### config.mk
export PLATFORM = ihp-sg13g2
export DESIGN_NAME = amo_reservation_unit
export DESIGN_NICKNAME = d
export VERILOG_FILES = /design/src/rtl/amo_reservation_unit.sv
export SDC_FILE = /design/constraint.sdc
export NUM_CORES = 1
export LEC_CHECK = 0
export BUFFER_PORTS_ARGS = -buffer_cell sg13g2_buf_2
export CORE_MARGIN = 25
export CORE_UTILIZATION = 59
export CTS_CLUSTER_DIAMETER = 30
export DETAILED_ROUTE_END_ITERATION = 8
export PLACE_DENSITY = 0.84
export SYNTH_ARGS = -nofsm -noshare
export SYNTH_HDL_FRONTEND = slang
export SYNTH_SLANG_ARGS = --single-unit
### constraint.sdc
create_clock -name clk -period 2.65 [get_ports clk]
set_input_delay 0.1325 -clock clk [delete_from_list [all_inputs] [get_ports clk]]
set_output_delay 0.1325 -clock clk [all_outputs]
set_load 0.05 [all_outputs]
### src/rtl/amo_reservation_unit.sv
// rtl/amo_reservation_unit.sv - LR/SC reservation holder and combinational AMO ALU shared by memory sub-units.
module amo_reservation_unit #(
    parameter int NUM_PORTS  = 2,
    parameter int LR_TIMEOUT = 64,
    parameter int TIMER_W    = 8
) (
    input  logic                     clk,
    input  logic                     rst,
    input  logic [NUM_PORTS-1:0]     set_reservation,
    input  logic [NUM_PORTS-1:0]     clear_reservation,
    input  logic [32*NUM_PORTS-1:0]  reservation,
    input  logic [NUM_PORTS-1:0]     rmw_valid,
    input  logic [5*NUM_PORTS-1:0]   op,
    input  logic [32*NUM_PORTS-1:0]  rs1,
    input  logic [32*NUM_PORTS-1:0]  rs2,
    input  logic                     snoop_valid,
    input  logic [31:0]              snoop_addr,
    output logic [NUM_PORTS-1:0]     reservation_valid,
    output logic [32*NUM_PORTS-1:0]  rd,
    output logic                     res_held,
    output logic [29:0]              res_addr
);

    localparam logic               TIMEOUT_EN = (LR_TIMEOUT != 0);
    localparam logic [TIMER_W-1:0] TIMER_LAST = (LR_TIMEOUT == 0) ? '0 : TIMER_W'(LR_TIMEOUT - 1);

    logic               res_v;
    logic [29:0]        res_a;
    logic [TIMER_W-1:0] timer;

    logic               next_v;
    logic [29:0]        next_a;
    logic [TIMER_W-1:0] next_timer;

    logic               set_any;
    logic               clear_any;
    logic               snoop_hit;
    logic               timed_out;
    logic [29:0]        set_addr;
    logic [1:0]         unused_snoop_low;

    assign set_any          = |set_reservation;
    assign clear_any        = |clear_reservation;
    assign snoop_hit        = snoop_valid && res_v && (snoop_addr[31:2] == res_a);
    assign timed_out        = TIMEOUT_EN && res_v && (timer == TIMER_LAST);
    assign unused_snoop_low = snoop_addr[1:0];

    // Scan from the top so the lowest-numbered requesting port has the final say.
    always_comb begin
        set_addr = '0;
        for (int p = NUM_PORTS - 1; p >= 0; p--) begin
            if (set_reservation[p]) begin
                set_addr = reservation[32*p+2 +: 30];
            end
        end
    end

    always_comb begin
        next_v     = res_v;
        next_a     = res_a;
        next_timer = timer;
        if (set_any) begin
            next_v     = 1'b1;
            next_a     = set_addr;
            next_timer = '0;
        end else if (clear_any) begin
            next_v = 1'b0;
        end else if (snoop_hit) begin
            next_v = 1'b0;
        end else if (timed_out) begin
            next_v = 1'b0;
        end else if (res_v && (timer != '1)) begin
            next_timer = timer + 1'b1;
        end
    end

    always_ff @(posedge clk) begin
        if (rst) begin
            res_v <= 1'b0;
            res_a <= '0;
            timer <= '0;
        end else begin
            res_v <= next_v;
            res_a <= next_a;
            timer <= next_timer;
        end
    end

    assign res_held = res_v;
    assign res_addr = res_a;

    // Min/max share one 33-bit subtract; op[3] selects unsigned (zero-extend) vs signed.
    function automatic logic [31:0] amo_alu(input logic [4:0] f, input logic [31:0] a, input logic [31:0] b);
        logic        ext;
        logic [32:0] diff;
        logic        lt;
        ext  = ~f[3];
        diff = {ext & a[31], a} - {ext & b[31], b};
        lt   = diff[32];
        case (f)
            5'b00000: amo_alu = a + b;
            5'b00001: amo_alu = b;
            5'b00100: amo_alu = a ^ b;
            5'b01100: amo_alu = a & b;
            5'b01000: amo_alu = a | b;
            5'b10000: amo_alu = lt ? a : b;
            5'b10100: amo_alu = lt ? b : a;
            5'b11000: amo_alu = lt ? a : b;
            5'b11100: amo_alu = lt ? b : a;
            default:  amo_alu = a;
        endcase
    endfunction

    for (genvar p = 0; p < NUM_PORTS; p++) begin : g_port
        logic [1:0] unused_res_low;
        assign unused_res_low       = reservation[32*p +: 2];
        assign reservation_valid[p] = res_v && (res_a == reservation[32*p+2 +: 30]);
        assign rd[32*p +: 32]       = rmw_valid[p] ? amo_alu(op[5*p +: 5], rs1[32*p +: 32], rs2[32*p +: 32])
                                                   : rs1[32*p +: 32];
    end

endmodule

### ihp-sg13g2_excerpts/config.mk
# From ihp-sg13g2/config.mk (excerpt)
# A value set with ?= is a default, which the design's own settings replace.
export DONT_USE_CELLS += \
sg13g2_lgcp_1 \
sg13g2_sighold \
sg13g2_slgcp_1 \
sg13g2_dfrbp_2
export MIN_ROUTING_LAYER    ?= Metal2
export MAX_ROUTING_LAYER    ?= Metal5
### ihp-sg13g2_excerpts/tech.lef
# From ihp-sg13g2/lef/sg13g2_tech.lef (excerpt)
LAYER Metal1
  TYPE ROUTING ;
  DIRECTION HORIZONTAL ;
  PITCH 0.42 ;
  WIDTH 0.16 ;
END Metal1
LAYER Metal2
  TYPE ROUTING ;
  DIRECTION VERTICAL ;
  PITCH 0.48 ;
  WIDTH 0.20 ;
END Metal2
LAYER Metal3
  TYPE ROUTING ;
  DIRECTION HORIZONTAL ;
  PITCH 0.42 ;
  WIDTH 0.20 ;
END Metal3
LAYER Metal4
  TYPE ROUTING ;
  DIRECTION VERTICAL ;
  PITCH 0.48 ;
  WIDTH 0.20 ;
END Metal4
LAYER Metal5
  TYPE ROUTING ;
  DIRECTION HORIZONTAL ;
  PITCH 0.42 ;
  WIDTH 0.20 ;
END Metal5
# From ihp-sg13g2/lef/sg13g2_stdcell.lef (excerpt)
SITE CoreSite
  CLASS CORE ;
  SIZE 0.48 BY 3.78 ;
END CoreSite
### ihp-sg13g2_excerpts/setRC.tcl
# From ihp-sg13g2/setRC.tcl (excerpt)
# kohm/um and pF/um, for estimates until the routed wires are extracted.
set_layer_rc -layer Metal2 -resistance 2.53519E-03 -capacitance 1.69121E-04
set_layer_rc -layer Metal3 -resistance 1.54329E-03 -capacitance 1.82832E-04
set_layer_rc -layer Metal4 -resistance 6.31424E-04 -capacitance 1.66454E-04
set_layer_rc -layer Metal5 -resistance 6.84051E-04 -capacitance 8.57431E-05
set_wire_rc -signal -resistance 2.07259E-03 -capacitance 1.73072E-04
set_wire_rc -clock -resistance 2.48603E-03 -capacitance 1.44812E-04
### ihp-sg13g2_excerpts/cells.lib
/* An excerpt, not the whole library; the values are those that the flow read. Cells: for some kinds
   of gate, the type with the most total area after synthesis of run 1. Some cells of the worst
   setup path after layout of run 1 are included. Delay tables are given for some arcs of that path.
   Of an arc's conditions, only those that set its delay on the path are kept. Everything else is
   left out. */
/* ihp-sg13g2/lib/sg13g2_stdcell_typ_1p20V_25C.lib */
library (sg13g2_stdcell_typ_1p20V_25C) {
  delay_model : table_lookup;
  capacitive_load_unit (1,pf);
  leakage_power_unit : "1pW";
  time_unit : "1ns";
  voltage_unit : "1V";
  input_threshold_pct_fall : 50;
  input_threshold_pct_rise : 50;
  nom_temperature : 25;
  nom_voltage : 1.2;
  output_threshold_pct_fall : 50;
  output_threshold_pct_rise : 50;
  slew_lower_threshold_pct_fall : 20;
  slew_lower_threshold_pct_rise : 20;
  slew_upper_threshold_pct_fall : 80;
  slew_upper_threshold_pct_rise : 80;
  operating_conditions (sg13g2_stdcell_typ_1p20V_25C) {
    process : 1;
    temperature : 25;
    voltage : 1.2;
  }
  lu_table_template (TIMING_DELAY_7x7ds1) {
    variable_1 : input_net_transition;
    variable_2 : total_output_net_capacitance;
  }
  cell (sg13g2_a21oi_1) {
    area : 9.072;
    cell_leakage_power : 114.477;
    pin (Y) {
      direction : "output";
      function : "!((A1*A2)+B1)";
    }
    pin (A1) {
      direction : "input";
      capacitance : 0.00301392;
      rise_capacitance : 0.00298592;
      fall_capacitance : 0.00304192;
    }
    pin (A2) {
      direction : "input";
      capacitance : 0.00304949;
      rise_capacitance : 0.00309582;
      fall_capacitance : 0.00300316;
    }
    pin (B1) {
      direction : "input";
      capacitance : 0.00287829;
      rise_capacitance : 0.0029488;
      fall_capacitance : 0.00280779;
    }
  }
  cell (sg13g2_a22oi_1) {
    area : 10.8486;
    pin (Y) {
      direction : "output";
      function : "!((A1*A2)+(B1*B2))";
      timing () {
        related_pin : "B1";
        timing_sense : negative_unate;
        timing_type : combinational;
        when : "(A1 * !A2)";
        cell_rise (TIMING_DELAY_7x7ds1) {
          index_1 ("0.0186, 0.0966, 0.174, 0.3294, 0.6408, 1.263, 2.5074");
          index_2 ("0.001, 0.0234, 0.039, 0.0648, 0.108, 0.18, 0.3");
          values ( \
            "0.0570122, 0.189285, 0.279486, 0.428416, 0.677611, 1.09264, 1.78424", \
            "0.0875936, 0.225227, 0.315707, 0.46484, 0.714441, 1.12967, 1.82213", \
            "0.108453, 0.259634, 0.350844, 0.499918, 0.749359, 1.16515, 1.85599", \
            "0.1374, 0.321113, 0.41991, 0.572738, 0.822456, 1.23777, 1.92887", \
            "0.176961, 0.416226, 0.535882, 0.70812, 0.969771, 1.38781, 2.07851", \
            "0.227735, 0.547114, 0.701041, 0.916426, 1.22169, 1.67299, 2.37297", \
            "0.292571, 0.718108, 0.926576, 1.20906, 1.60081, 2.14383, 2.92616" \
          );
        }
      }
    }
    pin (A1) {
      direction : "input";
      capacitance : 0.00310361;
      rise_capacitance : 0.00308057;
      fall_capacitance : 0.00312665;
    }
    pin (A2) {
      direction : "input";
      capacitance : 0.00309569;
      rise_capacitance : 0.00314706;
      fall_capacitance : 0.00304433;
    }
    pin (B1) {
      direction : "input";
      capacitance : 0.00303787;
      rise_capacitance : 0.00317505;
      fall_capacitance : 0.0029007;
    }
    pin (B2) {
      direction : "input";
      capacitance : 0.00301539;
      rise_capacitance : 0.00307879;
      fall_capacitance : 0.002952;
    }
  }
  cell (sg13g2_dfrbpq_1) {
    area : 48.9888;
    cell_leakage_power : 510.516;
    pin (Q) {
      direction : "output";
      function : "IQ";
    }
    pin (CLK) {
      direction : "input";
      capacitance : 0.00276968;
      rise_capacitance : 0.00296935;
      fall_capacitance : 0.00253673;
    }
    pin (D) {
      direction : "input";
      capacitance : 0.00141962;
      rise_capacitance : 0.00140953;
      fall_capacitance : 0.00142972;
    }
    pin (RESET_B) {
      direction : "input";
      capacitance : 0.00508666;
      rise_capacitance : 0.00509659;
      fall_capacitance : 0.00507838;
    }
    ff (IQ,IQN) {
      clear : "RESET_B'";
      clocked_on : "CLK";
      next_state : "D";
    }
  }
  cell (sg13g2_nand2_1) {
    area : 7.2576;
    cell_leakage_power : 81.2456;
    pin (Y) {
      direction : "output";
      function : "!(A*B)";
    }
    pin (A) {
      direction : "input";
      capacitance : 0.00288593;
      rise_capacitance : 0.00292764;
      fall_capacitance : 0.00284422;
    }
    pin (B) {
      direction : "input";
      capacitance : 0.00297812;
      rise_capacitance : 0.00309603;
      fall_capacitance : 0.0028602;
    }
  }
  cell (sg13g2_nand4_1) {
    area : 10.8864;
    pin (Y) {
      direction : "output";
      function : "!(A*B*C*D)";
      timing () {
        related_pin : "D";
        timing_sense : negative_unate;
        timing_type : combinational;
        cell_fall (TIMING_DELAY_7x7ds1) {
          index_1 ("0.0186, 0.0966, 0.174, 0.3294, 0.6408, 1.263, 2.5074");
          index_2 ("0.001, 0.0234, 0.039, 0.0648, 0.108, 0.18, 0.3");
          values ( \
            "0.0829563, 0.26089, 0.383439, 0.585524, 0.924268, 1.4886, 2.429", \
            "0.108794, 0.289985, 0.412895, 0.615797, 0.954387, 1.51909, 2.45905", \
            "0.1265, 0.313436, 0.436884, 0.639755, 0.978807, 1.54337, 2.48389", \
            "0.15249, 0.354015, 0.480567, 0.684932, 1.02435, 1.58912, 2.53059", \
            "0.187634, 0.422377, 0.557601, 0.77073, 1.11463, 1.68012, 2.62139", \
            "0.228723, 0.531543, 0.685669, 0.918641, 1.28188, 1.86062, 2.80524", \
            "0.284925, 0.693449, 0.885356, 1.15815, 1.56272, 2.18255, 3.1595" \
          );
        }
      }
    }
    pin (A) {
      direction : "input";
      capacitance : 0.00287103;
      rise_capacitance : 0.00290247;
      fall_capacitance : 0.00283958;
    }
    pin (B) {
      direction : "input";
      capacitance : 0.00301034;
      rise_capacitance : 0.00310698;
      fall_capacitance : 0.00291369;
    }
    pin (C) {
      direction : "input";
      capacitance : 0.00302907;
      rise_capacitance : 0.00313842;
      fall_capacitance : 0.00291972;
    }
    pin (D) {
      direction : "input";
      capacitance : 0.00299934;
      rise_capacitance : 0.00312127;
      fall_capacitance : 0.00287742;
    }
  }
  cell (sg13g2_o21ai_1) {
    area : 9.072;
    cell_leakage_power : 126.64;
    pin (Y) {
      direction : "output";
      function : "!((A1+A2)*B1)";
      timing () {
        related_pin : "A1";
        timing_sense : negative_unate;
        timing_type : combinational;
        cell_rise (TIMING_DELAY_7x7ds1) {
          index_1 ("0.0186, 0.0966, 0.174, 0.3294, 0.6408, 1.263, 2.5074");
          index_2 ("0.001, 0.0234, 0.039, 0.0648, 0.108, 0.18, 0.3");
          values ( \
            "0.0668415, 0.223627, 0.330984, 0.508018, 0.804765, 1.29807, 2.12143", \
            "0.0953483, 0.256032, 0.363672, 0.540956, 0.837477, 1.33134, 2.15476", \
            "0.113884, 0.283765, 0.391799, 0.569293, 0.86581, 1.36012, 2.18272", \
            "0.14018, 0.334521, 0.447091, 0.626565, 0.923634, 1.41808, 2.24234", \
            "0.177062, 0.419033, 0.545726, 0.737104, 1.04045, 1.5361, 2.35958", \
            "0.230108, 0.545586, 0.69841, 0.92049, 1.25197, 1.76604, 2.59242", \
            "0.311662, 0.729801, 0.929623, 1.20332, 1.59581, 2.17108, 3.04503" \
          );
        }
      }
    }
    pin (A1) {
      direction : "input";
      capacitance : 0.00337155;
      rise_capacitance : 0.00346418;
      fall_capacitance : 0.00327892;
    }
    pin (A2) {
      direction : "input";
      capacitance : 0.0033406;
      rise_capacitance : 0.00352754;
      fall_capacitance : 0.00315366;
    }
    pin (B1) {
      direction : "input";
      capacitance : 0.00320963;
      rise_capacitance : 0.00329962;
      fall_capacitance : 0.00311964;
    }
  }
}
# After elaboration in Yosys (flattened, before gate mapping)
# Index checks and enable logic that the tools add are counted.
op_classes:
  addsub: 5
  n_mul: 0
  div: 0
  n_lt_le_gt_ge: 0
  eq_ne: 21
  shift: 0
  n_mux: 14
  bitwise: 15
  reduce_logical: 17
ops:
  columns: ["operator", "count"]
  rows:
  - ["32-bit one-hot mux with 7 select lines", 2]
  - ["32-bit two-way mux", 6]
  - ["30-bit == test", 3]
  - ["33-bit subtractor", 2]
  - ["32-bit adder", 2]
  - ["32-bit bitwise AND", 2]
  - ["32-bit bitwise OR", 2]
  - ["32-bit bitwise XOR", 2]
  - ["30-bit two-way mux", 2]
  - ["5-bit == test, second input constant", 8]
  - ["5-bit by 4-bit == test with 1-bit output, second input constant", 4]
  - ["2-bit OR reduction", 6]
  - ["5-bit by 1-bit == test with 1-bit output, second input constant", 2]
  - ["5-bit by 3-bit == test with 1-bit output, second input constant", 2]
  - ["5-bit zero test", 2]
  - ["8-bit by 1-bit adder with 8-bit output, second input constant", 1]
  - ["8-bit by 6-bit == test with 1-bit output, second input constant", 1]
  - ["8-bit != test, second input constant", 1]
  - ["1-bit logical AND", 6]
  - ["1-bit NOT", 5]
  - ["1-bit bitwise AND", 4]
  - ["1-bit two-way mux", 4]
  - ["4-bit AND reduction", 1]
  - ["4-bit nonzero test", 1]
  - ["3-bit OR reduction", 1]
word_totals:
  regBits: 39
  latchBits: 0
  ram_bits: 0
  rom_bits: 0
  input_bits: 243
  output_inout_bits: 97
  elab_cells: 75
  memories: 0

# Longest topological paths before layout
# Gate-level depths: netlist of run 1.
logic_depth:
  depth_word: 6
  depth_mapped: 19
  mapped_depth_nobuf: 13

# Worst setup path before layout of run 1
# No wires, ideal clock.
synth_path:
  path_type: "input-to-output"
  start: "in rs1[44]"
  end: "out rd[54]"
  arrival_ps: 2250
  t_required_ps: 2518
  path_slack_ps: 268
  path_stages: 19
  n_path_buf: 6
  path_cell_list: "buf_2 > xor2_1 > nor2_1 > nand4_1 > a21o_1 > nor4_2 > a221oi_1 > nand3b_1 > buf_4 > and2_1 > buf_4 > a221oi_1 > buf_2 > o21ai_1 > buf_2 > buf_8 > o21ai_1 > a221oi_1 > o21ai_1"
synth_via:
  elab_chain_len: 4
  word_cells_on_any_way: 6
  classes_between: "add/sub (2); mux (4)"
synth_rtl:
  columns: ["element", "line", "rtl"]
  rows:
  - ["start, declared", "14", "input logic [32*NUM_PORTS-1:0] rs1,"]
  - ["33-bit subtractor", "98", "diff = {ext & a[31], a} - {ext & b[31], b};"]
  - ["32-bit two-way mux (on tied branches)", null, null]
  - ["32-bit one-hot mux with 7 select lines *", "100", "case (f)"]
  - ["32-bit two-way mux *", "118", "assign rd[32*p +: 32] = rmw_valid[p] ? amo_alu(op[5*p +: 5], rs1[32*p +: 32], rs2[32*p +: 32])"]
  - ["end, declared", "19", "output logic [32*NUM_PORTS-1:0] rd,"]
# Every way passes the cells marked *; elsewhere a longest branch is shown, timed or not.

# Final worst setup path of run 1
layout_path:
  start: "in rs2[36]"
  end: "out rd[62]"
layout_via:
  elab_chain_len: 4
  word_cells_on_any_way: 6
  classes_between: "add/sub (2); mux (4)"
layout_rtl:
  columns: ["element", "line", "rtl"]
  rows:
  - ["start, declared", "15", "input logic [32*NUM_PORTS-1:0] rs2,"]
  - ["33-bit subtractor", "98", null]
  - ["32-bit two-way mux (on tied branches)", null, null]
  - ["32-bit one-hot mux with 7 select lines *", "100", null]
  - ["32-bit two-way mux *", "118", null]
# Marked as above.

# Cells and area after synthesis of run 1, for the excerpt's cell types
synth_cell_usage:
  columns: ["cell", "count", "area_um2"]
  rows:
  - ["o21ai_1", 285, 2585.5]
  - ["dfrbpq_1", 39, 1910.6]
  - ["a21oi_1", 196, 1778.1]
  - ["nand2_1", 226, 1640.2]
  - ["a22oi_1", 69, 748.6]
  - ["nand4_1", 24, 261.3]
  - ["types not in the excerpt (30)", 1356, 13811.2]
  - ["all cells", 2195, 22735.5]

# Worst setup path after layout of run 1, arc by arc
# Extracted parasitics: loads include the wires, and delays are computed at the effective capacitance, not at the whole load.
layout_launch:
  path_type: "input-to-output"
  port_arrival_ns: 0.1325
layout_arcs:
  columns: ["cell", "arc", "edge_in_out", "input_wire_delay_ns", "input_transition_ns", "output_load_pF", "arc_delay_ns"]
  rows:
  - ["buf_2", "A to X", "rise to rise", 0.0000, 0.0001, 0.0407, 0.1072]
  - ["buf_8", "A to X", "rise to rise", 0.0009, 0.0912, 0.0178, 0.0977]
  - ["nand2b_1", "A_N to Y", "rise to rise", 0.0002, 0.0255, 0.0087, 0.0776]
  - ["nand4_1", "D to Y", "rise to fall", 0.0000, 0.0556, 0.0048, 0.1257]
  - ["a221oi_1", "C1 to Y", "fall to rise", 0.0000, 0.0932, 0.0042, 0.1123]
  - ["o21ai_1", "B1 to Y", "rise to fall", 0.0000, 0.1215, 0.0100, 0.1035]
  - ["a221oi_1", "A2 to Y", "fall to rise", 0.0002, 0.0848, 0.0172, 0.2894]
  - ["nand3b_1", "A_N to Y", "rise to rise", 0.0004, 0.2715, 0.0208, 0.1872]
  - ["buf_2", "A to X", "rise to rise", 0.0001, 0.1091, 0.0100, 0.1114]
  - ["nand2_1", "A to Y", "rise to fall", 0.0001, 0.0349, 0.0132, 0.0882]
  - ["a21o_2", "A2 to X", "fall to fall", 0.0002, 0.0874, 0.0218, 0.1889]
  - ["o21ai_1", "A1 to Y", "fall to rise", 0.0005, 0.0576, 0.0121, 0.1599]
  - ["buf_4", "A to X", "rise to rise", 0.0001, 0.1625, 0.0425, 0.1727]
  - ["nand2_2", "B to Y", "rise to fall", 0.0009, 0.0616, 0.0383, 0.1333]
  - ["a22oi_1", "B1 to Y", "fall to rise", 0.0005, 0.1414, 0.0044, 0.1217]
  - ["nand3_1", "A to Y", "rise to fall", 0.0000, 0.0932, 0.0086, 0.1185]
  - ["buf_4", "A to X", "fall to fall", 0.0001, 0.1007, 0.0539, 0.1378]
layout_path_end:
  arrival_ns: 2.4706
  t_required_ns: 2.5175
  path_slack_ns: 0.0469

==> results of run 1 <==
==> logic make-up (layout without fill, tap and decap cells) <==
logic type	count (synthesis)	in the layout
muxes	16	16
xor gates and xnor gates	198	198
buffers and inverters	401	675
AOI/OAI and AO/OA	711	711
other	1	39
and+or+nand+nor	829	829
DFF	39	39
==> area by class of cell <==
type | count | area (um2) | area share
Multi-Input combinational cell | 1754 | 17600 | 0.685
Sequential cell | 39 | 1910 | 0.0742
Timing Repair Buffer | 570 | 5170 | 0.201
Clock inverter | 1 | 5.44 | 0.000211
Inverter | 95 | 524 | 0.0204
Tie cell | 39 | 283 | 0.0110
Clock buffer | 9 | 212 | 0.00825
==> worst paths after layout <==
check,slack [ps],to,startpoint
max,50,rd[62],rs2[36]
min,110,res_addr[23]$_SDFFE_PP0P_,rst
max reg2reg,910,timer[2]$_SDFFE_PP0P_,res_addr[28]$_SDFFE_PP0P_
min reg2reg,320,timer[5]$_SDFFE_PP0P_,timer[5]$_SDFFE_PP0P_
==> cells in the final DEF, fill, tap and decap left out, types with 6 or more instances in the layout <==
cell      netlist  layout
a21o_1         63      62
a21oi_1       196     194
a21oi_2         5       7
a221oi_1       93      93
a22oi_1        69      69
and2_1         37      36
and3_1         11      11
and4_1          7       7
buf_1         205     206
buf_2          68     330
buf_4          21      21
buf_8          12      19
dfrbpq_1       39      39
inv_1          91      92
mux2_1         16      16
nand2_1       226     226
nand2_2         6       6
nand2b_1       75      74
nand3_1        70      70
nand3b_1       13      13
nand4_1        24      24
nor2_1        200     200
nor2b_1        28      28
nor3_1         51      50
nor4_1         33      32
o21ai_1       285     285
or2_1          24      24
or3_1           9       8
or4_1           6       6
tiehi           1      39
xnor2_1       109     109
xor2_1         89      89
==> report_power, final <==
part / switching [mW] / internal [mW]
combinational: 1.08 / 0.662
sequential: 0.0376 / 0.830
clock: 0.145 / 0.250
total: 1.26 / 1.74
==> flip-flops by register name, indices dropped and copies added (netlist names) <==
| signal | count |
|---|---|
| res_held | 1 |
| res_addr | 30 |
| timer | 8 |
==> per-stage QoR <==
stage	std cells	hold slack [ps]	setup WS, ps	power, mW	util
final	2507	112	46.9	3.01	0.682
after CTS	2475	105	14.2	2.91	0.664
after global placement	2464	292	60.7	2.46	0.658
after global routing	2507	110	-70.5	3.17	0.682
after floorplan	2233	250	268	2.08	-
after detailed placement	2464	288	-12.2	2.51	0.658
==> layer usage <==
layer / GRT usage / up-vias
Metal5: 0.000791 / -
Metal4: 0.00948 / 46
Metal3: 0.238 / 1360
Metal2: 0.334 / 7727
Metal1: - / 8141
==> worst max-delay path: cells and delay by family <==
family / cells / cell delay (ps)
AOI/OAI and AO/OA: 6 / 970
buffers and inverters: 5 / 630
and+or+nand+nor: 6 / 740
==> repair_timing <==
action | CTS | global route
gates resized for setup | 0 | 58
endpoints found under the hold margin | 0 | 0
pin swaps | 0 | 48
setup buffers | 1 | 33
setup endpoints to repair | 2 | 44
gates cloned | 0 | 0
==> flow_summary_export.csv, run 1 <==
group,metric,value,unit
final_layout,fillers,2030,
clock_tree,cts_max_level,3,
grt,grt_pass1_wl,105,mm
logic_synthesis,synthXorXnorAreaFrac,0.126,
logic_synthesis,ys_seq_area_frac,0.0840,
logic_synthesis,synthSimpleGateAreaFrac,0.312,
run,drv_cap,0,
logic_synthesis,netlist_area,22700,um2
final_layout,stdcell_area,25700,um2
min_path,hold_depth,2,
detailed_routing,wl_metal3,32.7,mm
placed_design,gp_congestion,0.622,
worst_setup_path,critPathLaunchType,"input pin",
detailed_routing,vias_per_cell,6.89,
placed_design,port-buffer-count,333,
logic_synthesis,synth_most_common_cell,"o21ai_1",
worst_setup_path,crit_slowest_cell,"a221oi_1",
placed_design,placed_cell_area,24900,um2
worst_setup_path,cp-end-kind,"output port",
grt,grt_max_degree,9,
final_layout,fin_nets,2751,
detailed_routing,wirelength_metal2,30.0,mm
clock_tree,clockRootBuffer,"buf_8",
clock_tree,cts_sinks,39,
final_layout,drive_above_1_share,0.162,
worst_setup_path,r2r_cells,9,
logic_synthesis,yosys.area.top_type_share,0.114,
timing,fmax,384,MHz
worst_setup_path,crit_arrival,2470,ps
grt,overflow,0,
detailed_routing,wl,70.9,mm
timing,slew-limit-headroom,0.745,
logic_synthesis,synth-compound-area-share,0.323,
clock_tree,tritoncts,"built",
logic_synthesis,synth_top_cell_by_area,"o21ai_1",
clock_tree,clkSlewWorstSetupHoldPaths,30,ps
status,status,"finished clean",
timing,rsz0062_at_grt,"yes",
logic_synthesis,syn_avg_cell_area,10.4,um2
detailed_routing,wl_per_cell,28.3,um
floorplanning,die_y,246,um
worst_setup_path,critPathKind,"input pin to output port",
floorplanning,floorplan.initialDensity,0.602,
worst_setup_path,path_cells,"buf_2, buf_8, nand2b_1, nand4_1, a221oi_1, o21ai_1, a221oi_1, nand3b_1, buf_2, nand2_1, a21o_2, o21ai_1, buf_4, nand2_2, a22oi_1, nand3_1, buf_4",
floorplanning,fp-row-count,51,
clock_tree,numCtsBuffers,9,
power,leakage,892,nW
worst_setup_path,cp_max_fo,6,
worst_setup_path,cp_slowest_stage_delay,290,ps
detailed_routing,wl_metal4,7.84,mm
floorplanning,io_pins,340,
timing,hold_viol_final,0,
clock_tree,ctsHoldBuffers,0,
detailed_routing,firstDrtPassIters,8,
final_layout,n_antenna_cell,0,
floorplanning,nWellTaps,0,
timing,slew_violations,0,
clock_tree,clockBufferDepth,2,
timing,final.setup.tns,0,ps
clock_tree,insertion_delay,170,ps
min_path,holdCritPathClass,"input pin to register",
detailed_routing,vias,17274,
logic_synthesis,netlist_instances,2195,
final_layout,syn_to_final_growth,13.2,%
logic_synthesis,synth_comb_area_leader,"compound AO/OA/AOI/OAI gates",
detailed_routing,drt_iter0_drc,2081,
power,p_per_area,117,nW/um2
logic_synthesis,synth_common_cells,"285 x o21ai_1, 226 x nand2_1, 205 x buf_1",
timing,fin_crit,2600,ps
timing,final.setup_skew,3.05,ps
timing,drv_fanout,0,
logic_synthesis,synth_area_leaders,"o21ai_1 11%, dfrbpq_1 8.4%, a21oi_1 7.8%, nand2_1 7.2%, xnor2_1 7.0%",
power,vdd_drop_max,3.48,mV
detailed_routing,antenna_left,0,
floorplanning,die_area,60700,um2
detailed_routing,remaining_drc_errors,0,
logic_synthesis,ys_ff_latch,39,
grt,grt_pass1_vias,15395,
grt,grtUsageTotal,0.143,
timing,worstMarginPinSlew,640,ps
logic_synthesis,synthMuxAreaShare,0.0128,
logic_synthesis,yosysWarnings,1,
logic_synthesis,ys.flop_type,"dfrbpq_1",
grt,antenna_found_initial,0,
placed_design,dpl.hpwl,59.2,mm
floorplanning,core_area,37800,um2
logic_synthesis,ys_types,36,
detailed_routing,top_layer,"Metal5",
timing,final-setup-viol-count,0,
timing,min_period_over_period,0.982,
floorplanning,dieWidth,246,um
worst_setup_path,required,2520,ps
Power figures use the tool's default switching activity.
==> run 2, diff against run 1 <==
--- a/config.mk
+++ b/config.mk
@@ -10,7 +10,9 @@
 export CORE_UTILIZATION = 59
 export CTS_CLUSTER_DIAMETER = 30
 export DETAILED_ROUTE_END_ITERATION = 8
+export MAX_ROUTING_LAYER = Metal4
 export PLACE_DENSITY = 0.84
+export SETUP_SLACK_MARGIN = 0.3
 export SYNTH_ARGS = -nofsm -noshare
 export SYNTH_HDL_FRONTEND = slang
 export SYNTH_SLANG_ARGS = --single-unit
==> flow_summary_export.csv, run 2 (synthesized netlist as in run 1, its figures left out) <==
group,metric,value,unit
placed_design,port-buffer-count,333,
status,status,"complete, but fails checks",
timing,slew_violations,0,
power,total_power,3.20,mW
floorplanning,io_pins,340,
floorplanning,core_area,37800,um2
power,pwr-share-clk,0.126,
power,p_seq_frac,0.271,
power,p_per_area,117,nW/um2
timing,fin_crit,2710,ps
status,violations,"setup timing",
final_layout,fin_nets,2830,
detailed_routing,wl_metal3,33.2,mm
floorplanning,die_y,246,um
clock_tree,clkSlewWorstSetupHoldPaths,30,ps
clock_tree,insertion_delay,170,ps
final_layout,fillers,1811,
worst_setup_path,required,2520,ps
detailed_routing,vias,17971,
final_layout,syn_to_final_growth,20.8,%
grt,grt_max_degree,9,
floorplanning,dieWidth,246,um
placed_design,gp_congestion,0.789,
worst_setup_path,cp-end-kind,"output port",
detailed_routing,wirelength_metal2,33.1,mm
final_layout,regArea,1910,um2
floorplanning,fp-row-count,51,
final_layout,multi_input_comb_area,17800,um2
power,vdd_drop_max,3.23,mV
detailed_routing,firstDrtPassIters,5,
worst_setup_path,cp_max_fo,7,
timing,hold_slack,159,ps
worst_setup_path,critPathKind,"input pin to output port",
detailed_routing,remaining_drc_errors,0,
worst_setup_path,crit_arrival,2580,ps
grt,antenna_found_initial,0,
clock_tree,cts_sinks,39,
timing,final.setup_skew,1.69,ps
power,leakage,837,nW
power,combPwrFrac,0.603,
detailed_routing,antenna_left,0,
power,p_sw,1.33,mW
detailed_routing,wl,75.5,mm
final_layout,final_cell_mix,"285 x o21ai_1, 285 x buf_2, 254 x buf_1, 222 x nand2_1, 197 x nor2_1",
detailed_routing,drt_iter0_drc,2319,
final_layout,n_antenna_cell,0,
clock_tree,cts_max_level,3,
detailed_routing,wl_metal4,9.28,mm
power,p_int,1.88,mW
final_layout,drive_above_1_share,0.183,
timing,fmax,369,MHz
floorplanning,floorplan.initialDensity,0.602,
clock_tree,tritoncts,"built",
worst_setup_path,critPathLaunchType,"input pin",
timing,min_period_over_period,1.02,
min_path,holdCritPathClass,"input pin to register",
grt,overflow,0,
clock_tree,numCtsBuffers,9,
timing,drv_fanout,0,
final_layout,largest_reg_flops,30,
floorplanning,nWellTaps,0,
timing,hold_viol_final,0,
timing,final-setup-viol-count,6,
timing,worstMarginPinSlew,526,ps
timing,setup_ws,-63.0,ps
clock_tree,clockRootBuffer,"buf_8",
floorplanning,die_area,60700,um2
placed_design,dpl.hpwl,60.0,mm
grt,grtUsageTotal,0.210,
timing,slew-limit-headroom,0.790,
detailed_routing,vias_per_cell,6.95,
grt,grt_pass1_wl,111,mm
timing,rsz0062_at_grt,"yes",
power,swShare,0.414,
detailed_routing,wl_per_cell,29.2,um
grt,grt_pass1_vias,16035,
clock_tree,clockBufferDepth,2,
run,drv_cap,0,
run 2: changes by cell type in the layout (fill, tap and decap cells not counted), moves of 7 or more:
cell,delta
buf_16,+7
buf_8,+31
buf_2,-45
a21oi_2,+14
a21oi_1,-14
buf_4,+38
buf_1,+48
run 2: power by group through the flow:
stage	logic [mW]	clock network [mW]	registers, mW
floorplan	1.20	0	0.888
global placement	1.59	0	0.871
detailed placement	1.64	0	0.872
CTS	1.77	0.409	0.866
global route	2.06	0.431	0.870
finish	1.93	0.404	0.867
run 2: final cells by class:
cell class                 count  share of cell area
tie                           39              0.0103
timing repair buffer         649               0.244
clock inverter                 1            0.000198
clock buffer                   9             0.00773
inverter                      95              0.0195
sequential                    39              0.0695
multi-input combinational   1754               0.649
run 2: final timing paths:
path / startpoint / cells past startpoint / slack (ps) / endpoint
setup / recovery: rs2[58] / 16 / -60 / rd[49]
hold / removal: reservation[30] / 3 / 160 / res_addr[28]$_SDFFE_PP0P_
setup reg to reg: res_addr[2]$_SDFFE_PP0P_ / 9 / 860 / timer[3]$_SDFFE_PP0P_
hold reg to reg: timer[7]$_SDFFE_PP0P_ / 2 / 320 / timer[7]$_SDFFE_PP0P_
run 2: metal layers:
layer   part of all wire  vias to the layer above  global-route usage
Metal5                 0                        -                   -
Metal4              0.12                        0              0.0149
Metal3              0.44                     1514               0.237
Metal2              0.44                     8166               0.371
Metal1                 -                     8291                   -
run 2: worst max-delay path, stage by stage:
cell	delay [ps]
buf_2	100
inv_1	140
nand2_1	150
a21oi_1	140
nand3b_1	110
nor4_1	300
a22oi_1	250
and2_2	170
buf_2	80
a22oi_1	140
buf_4	160
mux2_1	160
o21ai_1	90
a221oi_1	120
o21ai_1	150
buf_4	170
run 2: metrics by stage:
step / utilization / cells / setup slack, ps / TNS (ps) / instance area [um2]
2_1_floorplan: - / 2233 / 282 / 0 / 23100
3_3_place_gp: 0.659 / 2465 / 7.78 / 0 / 24900
3_5_place_dp: 0.659 / 2465 / -63.5 / -219 / 24900
4_1_cts: 0.700 / 2542 / 175 / 0 / 26400
5_1_grt: 0.728 / 2586 / -125 / -1630 / 27500
6_report: 0.728 / 2586 / -63.0 / -139 / 27500
run 2: timing repair:
action,4_1_cts,5_1_grt
hold buffers,0,0
setup buffers,67,44
pin swaps,87,118
setup endpoints to repair,60,63
gates resized for setup,106,112
==> run 3, diff against run 2 <==
--- a/config.mk
+++ b/config.mk
@@ -7,11 +7,11 @@
 export LEC_CHECK = 0
 export BUFFER_PORTS_ARGS = -buffer_cell sg13g2_buf_2
 export CORE_MARGIN = 25
-export CORE_UTILIZATION = 59
+export CORE_UTILIZATION = 50
 export CTS_CLUSTER_DIAMETER = 30
 export DETAILED_ROUTE_END_ITERATION = 8
 export MAX_ROUTING_LAYER = Metal4
-export PLACE_DENSITY = 0.84
+export PLACE_DENSITY = 0.73
 export SETUP_SLACK_MARGIN = 0.3
 export SYNTH_ARGS = -nofsm -noshare
 export SYNTH_HDL_FRONTEND = slang
==> flow_summary_export.csv, run 3 (synthesized netlist as in run 1, its figures left out) <==
group,metric,value,unit
floorplanning,floorplan.initialDensity,0.505,
final_layout,final_common_cell,"buf_2",
run,drv_cap,0,
clock_tree,clockBufferDepth,2,
power,vdd_drop_max,4.84,mV
timing,min_period_over_period,0.972,
final_layout,final_cell_mix,"290 x buf_2, 289 x buf_1, 285 x o21ai_1, 221 x nand2_1, 196 x nor2_1",
final_layout,regArea,1910,um2
detailed_routing,drt_iter0_drc,1878,
floorplanning,fp-row-count,56,
floorplanning,die_area,69300,um2
power,combPwrFrac,0.602,
detailed_routing,remaining_drc_errors,0,
power,p_sw,1.32,mW
clock_tree,clkSlewWorstSetupHoldPaths,30,ps
grt,grt_pass1_wl,109,mm
power,pwr-share-clk,0.126,
placed_design,pre_cts_ws,-68.3,ps
grt,grt_pass1_vias,16045,
detailed_routing,top_layer,"Metal4",
floorplanning,io_pins,340,
worst_setup_path,critical_path.top_delay_family,"compound AO/OA/AOI/OAI gates",
clock_tree,ctsHoldBuffers,0,
power,p_seq_frac,0.271,
timing,final-setup-viol-count,0,
worst_setup_path,critPathKind,"input pin to output port",
floorplanning,dieWidth,263,um
detailed_routing,wl_metal3,33.7,mm
detailed_routing,wl_metal4,6.77,mm
final_layout,largest_reg_flops,30,
worst_setup_path,crit_arrival,2440,ps
power,p_per_area,116,nW/um2
worst_setup_path,cp_slowest_stage_delay,220,ps
power,p_int,1.88,mW
placed_design,port-buffer-count,333,
detailed_routing,firstDrtPassIters,5,
worst_setup_path,required,2520,ps
timing,rsz0062_at_grt,"yes",
worst_setup_path,crit_slowest_cell,"nand3b_1",
timing,slew-limit-headroom,0.764,
grt,grtUsageTotal,0.183,
detailed_routing,wl,74.7,mm
clock_tree,tritoncts,"built",
final_layout,syn_to_final_growth,21.9,%
worst_setup_path,cp_max_fo,4,
final_layout,fin_nets,2867,
detailed_routing,vias,17420,
placed_design,dpl.hpwl,60.3,mm
min_path,holdCritPathClass,"input pin to register",
timing,slew_violations,0,
grt,overflow,0,
power,swShare,0.413,
timing,fin_crit,2580,ps
worst_setup_path,crit_buf_inv,5,
detailed_routing,vias_per_cell,6.64,
timing,hold_viol_final,0,
worst_setup_path,critPathLaunchType,"input pin",
final_layout,fillers,2608,
clock_tree,clockRootBuffer,"buf_8",
final_layout,multi_input_comb_area,17900,um2
clock_tree,cts_max_level,3,
floorplanning,nWellTaps,0,
power,leakage,1230,nW
timing,final.setup.tns,0,ps
grt,antenna_found_initial,0,
timing,final.setup_skew,3.52,ps
floorplanning,core_area,45000,um2
final_layout,n_antenna_cell,0,
clock_tree,numCtsBuffers,9,
final_layout,drive_above_1_share,0.184,
floorplanning,die_y,263,um
timing,fmax,388,MHz
worst_setup_path,cp-end-kind,"output port",
detailed_routing,wl_per_cell,28.5,um
timing,drv_fanout,0,
clock_tree,cts_sinks,39,
detailed_routing,wirelength_metal2,34.2,mm
timing,worstMarginPinSlew,591,ps
placed_design,gp_congestion,0.767,
detailed_routing,antenna_left,0,
worst_setup_path,path_cells,"buf_16, xor2_1, nor2_1, nand4_1, buf_2, a21o_1, nor4_2, a221oi_1, nand3b_1, and2_2, buf_1, a22oi_1, buf_2, mux2_1, o21ai_1, a221oi_1, o21ai_1, buf_4",
grt,grt_max_degree,9,
final_layout,final_core_util,0.616,
status,status,"finished clean",
clock_tree,insertion_delay,170,ps
timing,setup_ws,73.8,ps
timing,hold_slack,157,ps
[run 3: cell types whose count changed in the layout (fill, tap and decap cells not counted), moves of 3 or more]
cell,before,now
buf_1,254,289
buf_2,285,290
buf_8,50,47
nor3_1,48,45
nor3_2,5,8
[run 3: layer usage]
metal | up-vias | track usage
Metal2 | 7966 | 0.313
Metal5 | - | -
Metal4 | 0 | 0.00875
Metal3 | 1083 | 0.217
Metal1 | 8371 | -
[run 3: timing repair]
action                                  4_1_cts  5_1_grt
gates cloned                                  0        0
hold endpoints to repair                      0        0
pin swaps                                    76      125
gates resized for setup                      96      122
setup buffers                                78       60
endpoints found under the setup margin       63       63
[run 3: through the flow]
stage / power (mW) / instances / cell area [um2]
finish: 3.20 / 2623 / 27700
floorplan: 2.09 / 2233 / 23100
global placement: 2.48 / 2475 / 24900
CTS: 3.03 / 2563 / 26400
global route: 3.37 / 2623 / 27700
detailed placement: 2.51 / 2475 / 24900
[run 3: worst paths after layout]
path                       startpoint                   endpoint  slack [ps]  depth (start not counted)
min                   reservation[30]  res_addr[28]$_SDFFE_PP0P_         160                          3
min reg2reg     timer[7]$_SDFFE_PP0P_      timer[7]$_SDFFE_PP0P_         320                          2
max reg2reg  res_addr[2]$_SDFFE_PP0P_      timer[4]$_SDFFE_PP0P_         920                          9
max                           rs2[44]                     rd[49]          70                         18
[run 3: area by class of cell]
type,instances,area share
repair buffers,686,0.249
inverters,95,0.0192
clock buffers,9,0.00766
multi-input cells,1754,0.645
flip-flops and latches,39,0.0689
clock inverters,1,0.000196
tie cells,39,0.0102
[run 3: power groups by stage]
stage / Sequential [mW] / Combinational [mW] / Clock [mW]
global route: 0.870 / 2.06 / 0.435
finish: 0.868 / 1.93 / 0.405
floorplan: 0.888 / 1.20 / 0
detailed placement: 0.873 / 1.64 / 0
global placement: 0.872 / 1.60 / 0
CTS: 0.867 / 1.75 / 0.410
[run 3: worst min-delay path, stage by stage]
cell and delay (ps):
buf_2 60, a21oi_1 60, nor2_1 30
